[config.mk]
export PLATFORM = ihp-sg13g2
export DESIGN_NAME = wb_port_arbiter
export DESIGN_NICKNAME = d
export VERILOG_FILES = /design/src/rtl/wb_port_arbiter.sv
export SDC_FILE = /design/constraint.sdc
export NUM_CORES = 1
export LEC_CHECK = 0
export ABC_AREA = 0
export BUFFER_PORTS_ARGS = -buffer_cell sg13g2_buf_2
export CAP_MARGIN = 15
export CORE_ASPECT_RATIO = 1.5
export CORE_UTILIZATION = 50
export DETAILED_ROUTE_END_ITERATION = 16
export GPL_TIMING_DRIVEN = 0
export MAX_ROUTING_LAYER = Metal4
export PLACE_DENSITY_LB_ADDON = 0.1
export SYNTH_ARGS = -nofsm -noshare
export SYNTH_HDL_FRONTEND = slang
export SYNTH_SLANG_ARGS = --single-unit
[constraint.sdc]
create_clock -name clk -period 2.45 [get_ports clk]
set_input_delay 0.1225 -clock clk [delete_from_list [all_inputs] [get_ports clk]]
set_output_delay 0.1225 -clock clk [all_outputs]
set_load 0.01 [all_outputs]
[src/rtl/wb_port_arbiter.sv]
// Register-file write-port arbiter: MEM/WB writebacks always win, mul/div results queue in a FIFO and
// drain in idle slots. Define WBARB_STARVE_EN to build the starvation counter that drives stall_req.
module wb_port_arbiter #(
    parameter int DEPTH        = 4,
    parameter int STARVE_LIMIT = 8
) (
    input  logic        clk,
    input  logic        rst,
    input  logic        RegWrite_in,
    input  logic        MemtoReg_in,
    input  logic [31:0] read_data_in,
    input  logic [31:0] alu_result_in,
    input  logic [4:0]  rd_in,
    input  logic        md_valid,
    input  logic [4:0]  md_rd,
    input  logic [31:0] md_data,
    output logic        md_ready,
    input  logic [4:0]  id_rs1,
    input  logic [4:0]  id_rs2,
    output logic        md_pending_hit,
    output logic        stall_req,
    output logic        rf_we,
    output logic [4:0]  rf_waddr,
    output logic [31:0] rf_wdata
);

    localparam int PW = $clog2(DEPTH);
    localparam int CW = PW + 1;

    if (DEPTH < 2 || (DEPTH & (DEPTH - 1)) != 0 || STARVE_LIMIT < 1) begin : g_param_check
        $error("wb_port_arbiter: DEPTH must be a power of two >= 2 and STARVE_LIMIT >= 1");
    end

    logic [4:0]    ent_rd   [DEPTH];
    logic [31:0]   ent_data [DEPTH];
    logic [PW-1:0] rd_ptr;
    logic [PW-1:0] wr_ptr;
    logic [CW-1:0] count;

    logic pipe_wr;
    logic empty;
    logic full;
    logic push;
    logic pop;

    // md_valid/md_ready: a result transfers on a cycle where both are high; md_ready
    // comes from registered count only, so the producer may hold md_valid while stalled.
    assign pipe_wr  = RegWrite_in && (rd_in != 5'd0);
    assign empty    = (count == '0);
    assign full     = (count == CW'(DEPTH));
    assign md_ready = !full;
    assign push     = md_valid && md_ready && (md_rd != 5'd0);
    assign pop      = !pipe_wr && !empty;

    always_comb begin
        rf_we    = 1'b0;
        rf_waddr = '0;
        rf_wdata = '0;
        if (pipe_wr) begin
            rf_we    = 1'b1;
            rf_waddr = rd_in;
            rf_wdata = MemtoReg_in ? read_data_in : alu_result_in;
        end else if (!empty) begin
            rf_we    = 1'b1;
            rf_waddr = ent_rd[rd_ptr];
            rf_wdata = ent_data[rd_ptr];
        end
    end

    // Entry storage carries no reset; validity is defined by the pointers and count alone.
    always_ff @(posedge clk) begin
        if (push) begin
            ent_rd[wr_ptr]   <= md_rd;
            ent_data[wr_ptr] <= md_data;
        end
    end

    always_ff @(posedge clk or negedge rst) begin
        if (!rst) begin
            rd_ptr <= '0;
            wr_ptr <= '0;
            count  <= '0;
        end else begin
            if (push) wr_ptr <= wr_ptr + PW'(1);
            if (pop)  rd_ptr <= rd_ptr + PW'(1);
            case ({push, pop})
                2'b10:   count <= count + CW'(1);
                2'b01:   count <= count - CW'(1);
                default: count <= count;
            endcase
        end
    end

    // An entry is live when its distance from the head, modulo DEPTH, is below count.
    always_comb begin
        logic [PW-1:0] off;
        logic          live;
        md_pending_hit = 1'b0;
        off            = '0;
        live           = 1'b0;
        for (int i = 0; i < DEPTH; i++) begin
            off  = PW'(i) - rd_ptr;
            live = ({1'b0, off} < count);
            if (live && id_rs1 != 5'd0 && ent_rd[i] == id_rs1) md_pending_hit = 1'b1;
            if (live && id_rs2 != 5'd0 && ent_rd[i] == id_rs2) md_pending_hit = 1'b1;
        end
    end

`ifdef WBARB_STARVE_EN
    localparam int SW = $clog2(STARVE_LIMIT + 1);

    logic [SW-1:0] starve_cnt;
    logic [SW-1:0] starve_cnt_nxt;

    always_comb begin
        starve_cnt_nxt = starve_cnt;
        if (pop || empty) begin
            starve_cnt_nxt = '0;
        end else if (pipe_wr && starve_cnt != SW'(STARVE_LIMIT)) begin
            starve_cnt_nxt = starve_cnt + SW'(1);
        end
    end

    // stall_req rises with the edge that saturates the counter and falls with the next pop.
    always_ff @(posedge clk or negedge rst) begin
        if (!rst) begin
            starve_cnt <= '0;
            stall_req  <= 1'b0;
        end else begin
            starve_cnt <= starve_cnt_nxt;
            if (pop) begin
                stall_req <= 1'b0;
            end else if (starve_cnt_nxt == SW'(STARVE_LIMIT)) begin
                stall_req <= 1'b1;
            end
        end
    end
`else
    assign stall_req = 1'b0;
`endif

endmodule

* After elaboration in Yosys (flattened, before gate mapping)
Memory sizes are Yosys's and may differ from the RTL's.
Index checks and enable logic that the tools add are counted.
** Storage, ports and cells
- Word-level logic and storage cells :: 75
- Memories kept :: 2
- Bits in registers :: 7
- Output and inout port bits :: 41
- RAM bits :: 148
- Bits of input ports :: 121
** Cells by class
- $add $sub $neg :: 8
- Muxes and demuxes :: 18
- Equality and inequality tests :: 11
- $lt $le $gt $ge :: 4
- Reductions and logical operators :: 29
** Memory list
- ent_data :: words 4, width 32, read ports 1, clocked after Yosys merged registers in 0, write ports 1, line 35 : logic [31:0] ent_data [DEPTH];
- ent_rd :: words 4, width 5, read ports 5, clocked after Yosys merged registers in 0, write ports 1, line 34 : logic [4:0] ent_rd [DEPTH];
** Operator list (count)
- 2-to-1 mux 32 bit :: 3
- == test 5 bit :: 8
- logical AND 1 bit :: 20
- nonzero test 5 bit :: 4
- < comparator 2 x 3 -> 1 bit :: 4
- 2-to-1 mux 1 bit :: 12
- 2-to-1 mux 5 bit :: 2
- case mux 3 bit (2 select lines) :: 1
- adder 2 x 1 -> 2 bit, second input constant :: 2
- subtractor 1 x 2 -> 2 bit, first input constant :: 2
- subtractor 2 bit, first input constant :: 2
- adder 3 x 1 -> 3 bit, second input constant :: 1
- == test 3 bit, second input constant :: 1
- logical NOT 1 bit :: 3
- logical NOT 3 bit :: 1
- subtractor 3 x 1 -> 3 bit, second input constant :: 1
- == test 2 x 1 -> 1 bit, second input constant :: 1
- == test 2 bit, second input constant :: 1
- nonzero test 2 bit :: 1

* Logic depth before layout (Yosys ltp)
Gate-level depths: netlist of run 1.
- Depth after elaboration :: 12
- Gate-level depth with buffers :: 11
- Mapped depth without buffers :: 6

* Least setup slack after synthesis of run 1
OpenSTA, ideal clock, no wires.
- Path kind :: reg2reg
- From :: register count[0]
- To :: memory ent_data[1][18]
- Setup time :: 0.118 ns
- Arrival time :: 1.111 ns
- Data required time :: 2.332 ns
- Path slack :: 1.221 ns
- Cell stages (with the launch flop) :: 11
- Period minus slack after synthesis :: 1.229 ns
- Buffers on the path :: 5
- Cell sequence :: dfrbpq_1 buf_8 nor2_2 a221oi_1 buf_4 nand2_2 or2_1 buf_4 buf_16 buf_16 mux2_1
** On the way
- Longest elaborated chain between the ends :: 6
** Ends and longest elaborated chain
- start: declaration :: line 38 : logic [CW-1:0] count;
- start signal: assignment :: line 87 : 2'b10: count <= count + CW'(1);
- start signal: assignment :: line 88 : 2'b01: count <= count - CW'(1);
- start signal: assignment :: line 89 : default: count <= count;
- == test 3 bit :: line 50 : assign full = (count == CW'(DEPTH));
- logical NOT 1 bit :: line 51 : assign md_ready = !full;
- logical AND 1 bit (2 in series) :: line 52 : assign push = md_valid && md_ready && (md_rd != 5'd0);
- 2-to-1 mux 1 bit :: line 72 : if (push) begin
- 2-to-1 mux 1 bit (not written as such) :: line 74 : ent_data[wr_ptr] <= md_data;
- end: declaration :: line 35
Every way passes these cells.

* Final worst setup path of run 1
- From :: register count[0]
- To :: memory ent_rd[2][0]
** On the way
- Longest elaborated chain between the ends :: 6
** Ends and longest elaborated chain
- == test 3 bit :: line 50
- logical NOT 1 bit :: line 51
- logical AND 1 bit (2 in series) :: line 52
- 2-to-1 mux 1 bit :: line 72
- 2-to-1 mux 1 bit (not written as such) :: line 73 : ent_rd[wr_ptr] <= md_rd;
- end: declaration :: line 34
Every way passes these cells.

==> results of run 1 <==
critical path, stage by stage (launching register included):
cell and delay (ns):
dfrbpq_1 0.18, buf_8 0.07, buf_1 0.17, nor2_2 0.11
a221oi_1 0.17, buf_4 0.16, nor2b_2 0.14, nand2_2 0.09
buf_8 0.10, buf_1 0.26, buf_16 0.15, buf_1 0.25
mux2_1 0.20
state kept, by name, summed over array words and instances, names as in the netlist:
| signal | cells |
|---|---|
| rd_ptr | 2 |
| ent_rd | 20 |
| wr_ptr | 2 |
| count | 3 |
| ent_data | 128 |
area by class of cell:
cell class	count	area (um2)	area share
repair buffers	223	2230	0.112
tie cells	149	1080	0.0545
inverters	44	240	0.0121
clock buffers	49	1500	0.0757
plain buffers	57	813	0.0409
clock inverters	5	27.2	0.00137
multi-input cells	367	6370	0.321
flip-flops and latches	155	7590	0.382
cell usage in the layout (no fill, tap or decap), types with 6 or more instances in the layout:
cell type        n
dlygate4sd3_1   38
o21ai_1         10
tiehi          148
xnor2_1         11
xor2_1          36
a22oi_1         42
inv_1           49
buf_1           68
nor3_1          15
mux2_1         177
mux4_1          37
nand2_1          7
dfrbpq_1       155
buf_4            6
buf_16          22
buf_8           40
nor4_1           6
buf_2          155
logic make-up (layout without fill, tap and decap cells):
group,Yosys count,in the layout,share of synthesized area
compound gates,59,59,0.0416
simple gates,47,47,0.0292
buf+inv,101,378,0.0700
xor+xnor,47,47,0.0454
flops,155,155,0.505
other cells,2,149,0.000966
mux,214,214,0.308
worst paths after layout:
kind / start / end / slack [ns] / cells after the start
max in group asynchronous: rst / wr_ptr[0] / 2.04 / 2
worst min register to register: ent_data[2][24] / ent_data[2][24] / 0.32 / 1
worst min-delay path: md_valid / wr_ptr[0] / 0.10 / 5
worst max register to register: count[0] / ent_rd[2][0] / 0.27 / 12
min in group asynchronous: rst / rd_ptr[0] / 0.38 / 2
worst max-delay path: count[0] / ent_rd[2][0] / 0.27 / 12
power breakdown:
| group | switching [mW] | total [mW] | internal, mW |
|---|---|---|---|
| logic | 1.56 | 3.91 | 2.35 |
| registers | 0.549 | 5.74 | 5.19 |
| clock network | 0.882 | 2.82 | 1.94 |
per-stage QoR:
stage	power, mW	cells	util	setup slack (ns)
3_3_place_gp	9.36	920	0.594	0.816
5_1_grt	13.0	1049	0.677	0.0606
4_1_cts	12.5	1049	0.677	0.239
3_5_place_dp	9.61	957	0.604	0.282
6_report	12.5	1049	0.677	0.272
2_1_floorplan	8.41	772	-	1.22
per-layer routing:
layer / wire length (um) / vias to the layer above / share of wire
Metal1: - / 3120 / -
Metal2: 19300 / 2850 / 0.56
Metal3: 14100 / 122 / 0.41
Metal4: 1010 / 0 / 0.029
Metal5: 0 / - / 0
repair_timing:
| action | CTS | global route |
|---|---|---|
| gates resized for setup | 0 | 0 |
| hold buffers | 38 | 0 |
| hold endpoints to repair | 153 | 0 |
==> flow_metrics.env, run 1 <==
export IMPL_outcome="finished, violations left"
export IMPL_violations="fanout limit"
export IMPL_hold_class="in -> reg"
export IMPL_synth_most_common_cell="mux2_1"
export IMPL_synth_main_ff_cell="dfrbpq_1"
export IMPL_drc_errors=0
export IMPL_cp_max_fo=8
export IMPL_worst_slew_pin_slew_ns=0.514
export IMPL_clk_latency_ns=0.38
export IMPL_ir_drop_uv=5780
export IMPL_die_width_um=177
export IMPL_critPathKind="reg -> reg"
export IMPL_antenna_left=0
export IMPL_yosysTopAreaCellShare=0.505
export IMPL_cts_max_level=5
export IMPL_setup_viol=0
export IMPL_syn_area_per_cell_um2=24.0
export IMPL_layout_min_cycle_time_ns=2.18
export IMPL_dpl_hpwl_um=27000
export IMPL_track_usage=0.147
export IMPL_yosys_warnings=1
export IMPL_tap_cells=0
export IMPL_synthTopCellsByArea="dfrbpq_1 (51%), mux2_1 (21%), mux4_1 (9.4%)"
export IMPL_busiest_layer="Metal2"
export IMPL_fin_crit_sh=0.889
export IMPL_antenna_found_initial=0
export IMPL_p_leak_nw=766
export IMPL_synth_seq_cells=155
export IMPL_cts_tree="done"
export IMPL_synth_area_um2=15000
export IMPL_vias_per_cell=5.81
export IMPL_drt_wl_total_um=34500
export IMPL_drt_pass1_iter_count=4
export IMPL_fillers=1293
export IMPL_rows=55
export IMPL_slew_viol_final=0
export IMPL_clk_pin_slew_ns=0.03
export IMPL_start_util=0.512
export IMPL_worstPathArrival_ns=2.42
export IMPL_syn_inst=625
export IMPL_finalNetCount=1167
export IMPL_placed_cell_area_um2=17700
export IMPL_fmax_ghz=0.459
export IMPL_drt_iter0_drc=308
export IMPL_cts_sinks=155
export IMPL_areaGrowthSynthToFinish_pct=32.1
export IMPL_clk_path_buf_depth=3
export IMPL_crit_required_ns=2.69
export IMPL_clockRootBuffer="buf_8"
export IMPL_grt_pass1_wl_um=51600
export IMPL_grt_setup_unrepaired="false"
export IMPL_drive_gt1_frac=0.217
export IMPL_gp_congestion=0.714
export IMPL_grt_max_degree=17
export IMPL_cap_viol_max_count=0
export IMPL_grt_overflow_total=0
export IMPL_slew_headroom=0.795
export IMPL_ys_seq_area_frac=0.505
export IMPL_startpoint_type="flip-flop"
export IMPL_clock_skew_ns=0.0158
export IMPL_die_area_um2=43700
export IMPL_drv_fanout=1
export IMPL_use_metal3=0.155
export IMPL_hold_violations=0
export IMPL_yosys_area_top_type="dfrbpq_1"
export IMPL_die_y_um=247
export IMPL_yosysUniqueCellTypes=31
export IMPL_cts_setup_buffers=0
export IMPL_crit_path_end_kind="flip-flop"
export IMPL_setup_tns_ns=0
export IMPL_num_antenna_cells=0
export IMPL_post_drt_wl_per_cell_um=32.9
export IMPL_cts_buffers=49
export IMPL_grt_use_metal2=0.280
export IMPL_power_density_nw_per_um2=628
export IMPL_grt_pass1_vias=6789
export IMPL_design_area_um2=19900
export IMPL_vias=6092
export IMPL_port_buffers=148
export IMPL_holdWs_ns=0.103
export IMPL_coreArea_um2=29300
export IMPL_io_pins=162
export IMPL_synth_top_cells_by_count="mux2_1 (177), dfrbpq_1 (155), inv_1 (44), a22oi_1 (42), mux4_1 (37)"
export IMPL_grt_util_metal4=0.00397
Power figures use the tool's default switching activity.
==> inputs of run 2 (changes only) <==
--- a/config.mk
+++ b/config.mk
@@ -13,7 +13,7 @@
 export DETAILED_ROUTE_END_ITERATION = 16
 export GPL_TIMING_DRIVEN = 0
 export MAX_ROUTING_LAYER = Metal4
-export PLACE_DENSITY_LB_ADDON = 0.1
+export PLACE_DENSITY_LB_ADDON = 0.3
 export SYNTH_ARGS = -nofsm -noshare
 export SYNTH_HDL_FRONTEND = slang
 export SYNTH_SLANG_ARGS = --single-unit
==> run 2 against run 1 <==
The run still ends with fanout limit unresolved. Flip-flop and latch count stayed put. Largest power group unchanged. Clock power hardly changed. Sequential share of layout area hardly changed. Worst setup slack better by 0.048 ns. Die area stayed put. Critical endpoint unchanged.
==> flow_metrics.env, run 2 (synthesis gave the netlist of run 1 again) <==
export IMPL_finalNetCount=1166
export IMPL_drt_iter0_drc=283
export IMPL_setup_viol=0
export IMPL_grt_pass1_vias=6465
export IMPL_track_usage=0.141
export IMPL_fin_crit_sh=0.869
export IMPL_gp_congestion=0.693
export IMPL_clk_latency_ns=0.37
export IMPL_fmax_ghz=0.469
export IMPL_clockRootBuffer="buf_8"
export IMPL_hold_class="in -> reg"
export IMPL_grt_max_degree=17
export IMPL_layout_commonest_cell="mux2_1"
export IMPL_die_width_um=177
export IMPL_cap_viol_max_count=0
export IMPL_vias=5941
export IMPL_drt_pass1_iter_count=4
export IMPL_startpoint_type="flip-flop"
export IMPL_cts_buffers=49
export IMPL_drt_wl_total_um=32900
export IMPL_startpoint="count[0]"
export IMPL_setup_ws_ns=0.320
export IMPL_outcome="finished, violations left"
export IMPL_worst_slew_pin_slew_ns=0.469
export IMPL_cts_max_level=5
export IMPL_port_buffers=148
export IMPL_critical_path_slowest_cell="buf_1"
export IMPL_power_density_nw_per_um2=623
export IMPL_dp_slack_ns=0.327
export IMPL_register_area_um2=7590
export IMPL_reg2reg_from="count[0]"
export IMPL_layout_min_cycle_time_ns=2.13
export IMPL_min_to="ent_rd[3][2]"
export IMPL_fillers=1325
export IMPL_grt_setup_unrepaired="false"
export IMPL_num_antenna_cells=0
export IMPL_regToRegSetupSlack_ns=0.32
export IMPL_ir_drop_uv=8290
export IMPL_cts_tree="done"
export IMPL_clk_pin_slew_ns=0.03
export IMPL_grt_pass1_wl_um=48900
export IMPL_areaGrowthSynthToFinish_pct=32.0
export IMPL_rows=55
export IMPL_violations="fanout limit"
export IMPL_io_pins=162
export IMPL_slew_headroom=0.813
export IMPL_worst_path_buf_inv=7
export IMPL_grt_overflow_total=0
export IMPL_cts_resized=0
export IMPL_cts_sinks=155
export IMPL_path_cells="buf_8 > buf_1 > nor2_2 > a221oi_1 > buf_4 > nor2b_2 > nand2_2 > buf_8 > buf_1 > buf_16 > buf_1 > mux2_1"
export IMPL_antenna_found_initial=0
export IMPL_coreArea_um2=29300
export IMPL_antenna_left=0
export IMPL_r2r_end="ent_rd[2][0]"
export IMPL_clock_skew_ns=0.00287
export IMPL_worstPathArrival_ns=2.38
export IMPL_hold_violations=0
export IMPL_dpl_hpwl_um=25700
export IMPL_crit_path_end_kind="flip-flop"
export IMPL_path_delay_family="buffers and inverters"
export IMPL_clk_path_buf_depth=3
export IMPL_worst_hold_path_num_cells=3
export IMPL_r2r_cells=12
export IMPL_p_leak_nw=758
export IMPL_final_cell_mix="mux2_1 (177), buf_2 (155), dfrbpq_1 (155)"
export IMPL_critPathKind="reg -> reg"
export IMPL_start_util=0.512
export IMPL_tap_cells=0
export IMPL_max_stage_delay_ns=0.25
export IMPL_drive_gt1_frac=0.218
export IMPL_multi_input_area_um2=6370
export IMPL_drv_fanout=1
export IMPL_die_area_um2=43700
export IMPL_die_y_um=247
export IMPL_top_regs="ent_data x128, ent_rd x20, count x3"
export IMPL_cp_max_fo=8
export IMPL_setup_tns_ns=0
export IMPL_drc_errors=0
export IMPL_largest_reg_flops=128
export IMPL_vias_per_cell=5.67
export IMPL_top_register="ent_data"
export IMPL_crit_required_ns=2.70
export IMPL_slew_viol_final=0
export IMPL_post_drt_wl_per_cell_um=31.4
export IMPL_crit_top_cell="buf_1"
export IMPL_worstHoldStart="md_rd[2]"
[run 2: per-stage QoR]
stage	utilization	std cells	cell area, um2	power, mW	hold slack (ns)
floorplan	-	772	16100	8.41	0.220
global placement	0.594	920	17400	9.36	0.308
detailed placement	0.604	957	17700	9.54	0.309
CTS	0.676	1048	19800	12.4	0.00789
global route	0.676	1048	19800	12.9	0.0232
finish	0.676	1048	19800	12.4	0.0213
[run 2: tightest hold or removal path: stages]
cell	delay [ns]
buf_2	0.06
inv_1	0.09
o21ai_1	0.08
[run 2: how the worst max path moves through the flow]
stage,slack [ns],cells after the start,end
after floorplan,1.22,10,ent_data[1][18]
after global placement,0.88,10,rf_wdata[30]
after detailed placement,0.33,12,ent_rd[2][0]
after CTS,0.31,12,ent_rd[2][0]
after global routing,0.18,12,ent_rd[2][0]
final,0.32,12,ent_rd[2][0]
[run 2: repair_timing]
action | CTS | global route
endpoints found under the hold margin | 151 | 0
hold buffers | 37 | 0
setup buffers | 0 | 0
[run 2: final cells by class]
type,count,area share
inverter,44,0.0121
timing repair buffer,222,0.112
clock buffer,49,0.0758
clock inverter,5,0.00137
buffer,57,0.0410
sequential,155,0.383
tie,149,0.0545
multi-input combinational,367,0.321
[run 2: layer usage]
| layer | GRT usage | vias to the layer above | routed length (um) |
|---|---|---|---|
| Metal1 | - | 3108 | - |
| Metal2 | 0.271 | 2726 | 18500 |
| Metal5 | - | - | 0 |
| Metal3 | 0.148 | 107 | 13400 |
| Metal4 | 0.00102 | 0 | 959 |
[run 2: power by group]
| part | switching, mW | internal [mW] |
|---|---|---|
| clock network | 0.849 | 1.94 |
| registers | 0.530 | 5.19 |
| logic | 1.51 | 2.34 |
==> inputs of run 3 (changes only) <==
--- a/config.mk
+++ b/config.mk
@@ -9,7 +9,7 @@
 export BUFFER_PORTS_ARGS = -buffer_cell sg13g2_buf_2
 export CAP_MARGIN = 15
 export CORE_ASPECT_RATIO = 1.5
-export CORE_UTILIZATION = 50
+export CORE_UTILIZATION = 61
 export DETAILED_ROUTE_END_ITERATION = 16
 export GPL_TIMING_DRIVEN = 0
 export MAX_ROUTING_LAYER = Metal4
==> run 3 against run 2 <==
Power rose by 1.5%. Die area is 15% lower. Flip-flop and latch count unchanged. Combinational power rose by 3%. The run still ends with fanout limit unresolved.
==> flow_metrics.env, run 3 (synthesis gave the netlist of run 1 again) <==
export IMPL_cts_tree="done"
export IMPL_top_register="ent_data"
export IMPL_cp_max_fo=8
export IMPL_drv_fanout=1
export IMPL_die_area_um2=37100
export IMPL_routed_wl_metal3_um=14300
export IMPL_clock_skew_ns=0.0109
export IMPL_dpl_hpwl_um=26800
export IMPL_cts_buffers=49
export IMPL_fmax_ghz=0.434
export IMPL_fin_crit_sh=0.940
export IMPL_total_power_mw=12.5
export IMPL_power_density_nw_per_um2=632
export IMPL_worst_hold_path_num_cells=3
export IMPL_die_y_um=227
export IMPL_worstHoldStart="md_rd[2]"
export IMPL_port_buffers=148
export IMPL_r2r_cells=12
export IMPL_grt_setup_unrepaired="false"
export IMPL_num_antenna_cells=0
export IMPL_coreArea_um2=24100
export IMPL_finalNetCount=1166
export IMPL_drt_wl_total_um=36100
export IMPL_violations="fanout limit"
export IMPL_cts_max_level=5
export IMPL_post_drt_wl_per_cell_um=34.5
export IMPL_metal2_length_um=20300
export IMPL_final_core_util=0.822
export IMPL_reg2reg_from="count[0]"
export IMPL_drt_pass1_iter_count=4
export IMPL_drt_iter0_drc=433
export IMPL_cts_setup_buffers=0
export IMPL_grt_pass1_vias=6770
export IMPL_cts_resized=0
export IMPL_clk_path_buf_depth=3
export IMPL_slew_viol_final=0
export IMPL_setup_viol=0
export IMPL_vias_per_cell=6.19
export IMPL_areaGrowthSynthToFinish_pct=32.0
export IMPL_crit_required_ns=2.68
export IMPL_metal4WireLength_um=1500
export IMPL_layout_min_cycle_time_ns=2.30
export IMPL_start_util=0.623
export IMPL_slew_headroom=0.805
export IMPL_critPathKind="reg -> reg"
export IMPL_layout_commonest_cell="mux2_1"
export IMPL_outcome="finished, violations left"
export IMPL_worstPathArrival_ns=2.54
export IMPL_antenna_left=0
export IMPL_clk_pin_slew_ns=0.03
export IMPL_p_leak_nw=463
export IMPL_largest_reg_flops=128
export IMPL_die_width_um=163
export IMPL_antenna_found_initial=0
export IMPL_clockRootBuffer="buf_8"
export IMPL_drive_gt1_frac=0.218
export IMPL_gp_congestion=0.758
export IMPL_rows=50
export IMPL_tap_cells=0
export IMPL_crit_path_end_kind="flip-flop"
export IMPL_ir_drop_uv=10000
export IMPL_cts_sinks=155
export IMPL_cap_viol_max_count=0
export IMPL_hold_class="in -> reg"
export IMPL_grt_overflow_total=0
export IMPL_startpoint_type="flip-flop"
export IMPL_io_pins=162
export IMPL_top_regs="ent_data x128, ent_rd x20, count x3"
export IMPL_vias=6492
export IMPL_hold_violations=0
export IMPL_setup_tns_ns=0
export IMPL_grt_max_degree=17
export IMPL_final_cell_mix="mux2_1 (177), buf_2 (155), dfrbpq_1 (155)"
export IMPL_drc_errors=0
export IMPL_clk_latency_ns=0.37
export IMPL_grt_pass1_wl_um=53400
export IMPL_track_usage=0.182
export IMPL_fillers=773
export IMPL_startpoint="count[0]"
export IMPL_hold_buffers=37
export IMPL_worst_slew_pin_slew_ns=0.490
## run 3: area by class of cell
cell class / count / area, um2 / area share
Buffer: 57 / 813 / 0.0410
Clock buffer: 49 / 1500 / 0.0758
Clock inverter: 5 / 27.2 / 0.00137
Inverter: 44 / 240 / 0.0121
Multi-Input combinational cell: 367 / 6370 / 0.321
Sequential cell: 155 / 7590 / 0.383
Tie cell: 149 / 1080 / 0.0545
Timing Repair Buffer: 222 / 2220 / 0.112
## run 3: routing by layer
layer   global-route usage  part of all wire  vias to the layer above
Metal3               0.182              0.40                      242
Metal4             0.00571             0.041                        0
Metal1                   -                 -                     3118
Metal5                   -                 0                        -
Metal2               0.357              0.56                     3132
## run 3: stage by stage
stage | cells | worst slack, ns | hold slack (ns) | cell area [um2]
global route | 1048 | 0.0638 | 0.0329 | 19800
floorplan | 772 | 1.22 | 0.220 | 16100
finish | 1048 | 0.146 | 0.0487 | 19800
global placement | 920 | 0.902 | 0.306 | 17400
CTS | 1048 | 0.193 | 0.0251 | 19800
detailed placement | 957 | 0.273 | 0.310 | 17700
## run 3: critical path, stage by stage, from the launching register on
cell and delay (ns):
dfrbpq_1 0.19, buf_8 0.08, buf_1 0.17, nor2_2 0.11, a221oi_1 0.22, buf_4 0.18, nand3_1 0.10, buf_1 0.10
buf_4 0.10, buf_1 0.28, buf_8 0.17, buf_1 0.25, mux2_1 0.22
## run 3: report_power, final
group          internal (mW)  switching (mW)
clock                   1.94           0.865
combinational           2.34            1.62
sequential              5.19           0.583
total                   9.47            3.07
## run 3: worst paths after layout
path,endpoint,slack (ns)
max,ent_data[3][18],0.15
min,ent_rd[0][2],0.05
max reg2reg,ent_data[3][18],0.15
min reg2reg,ent_data[3][31],0.32
max in group asynchronous,count[2],2.03
min in group asynchronous,count[1],0.39
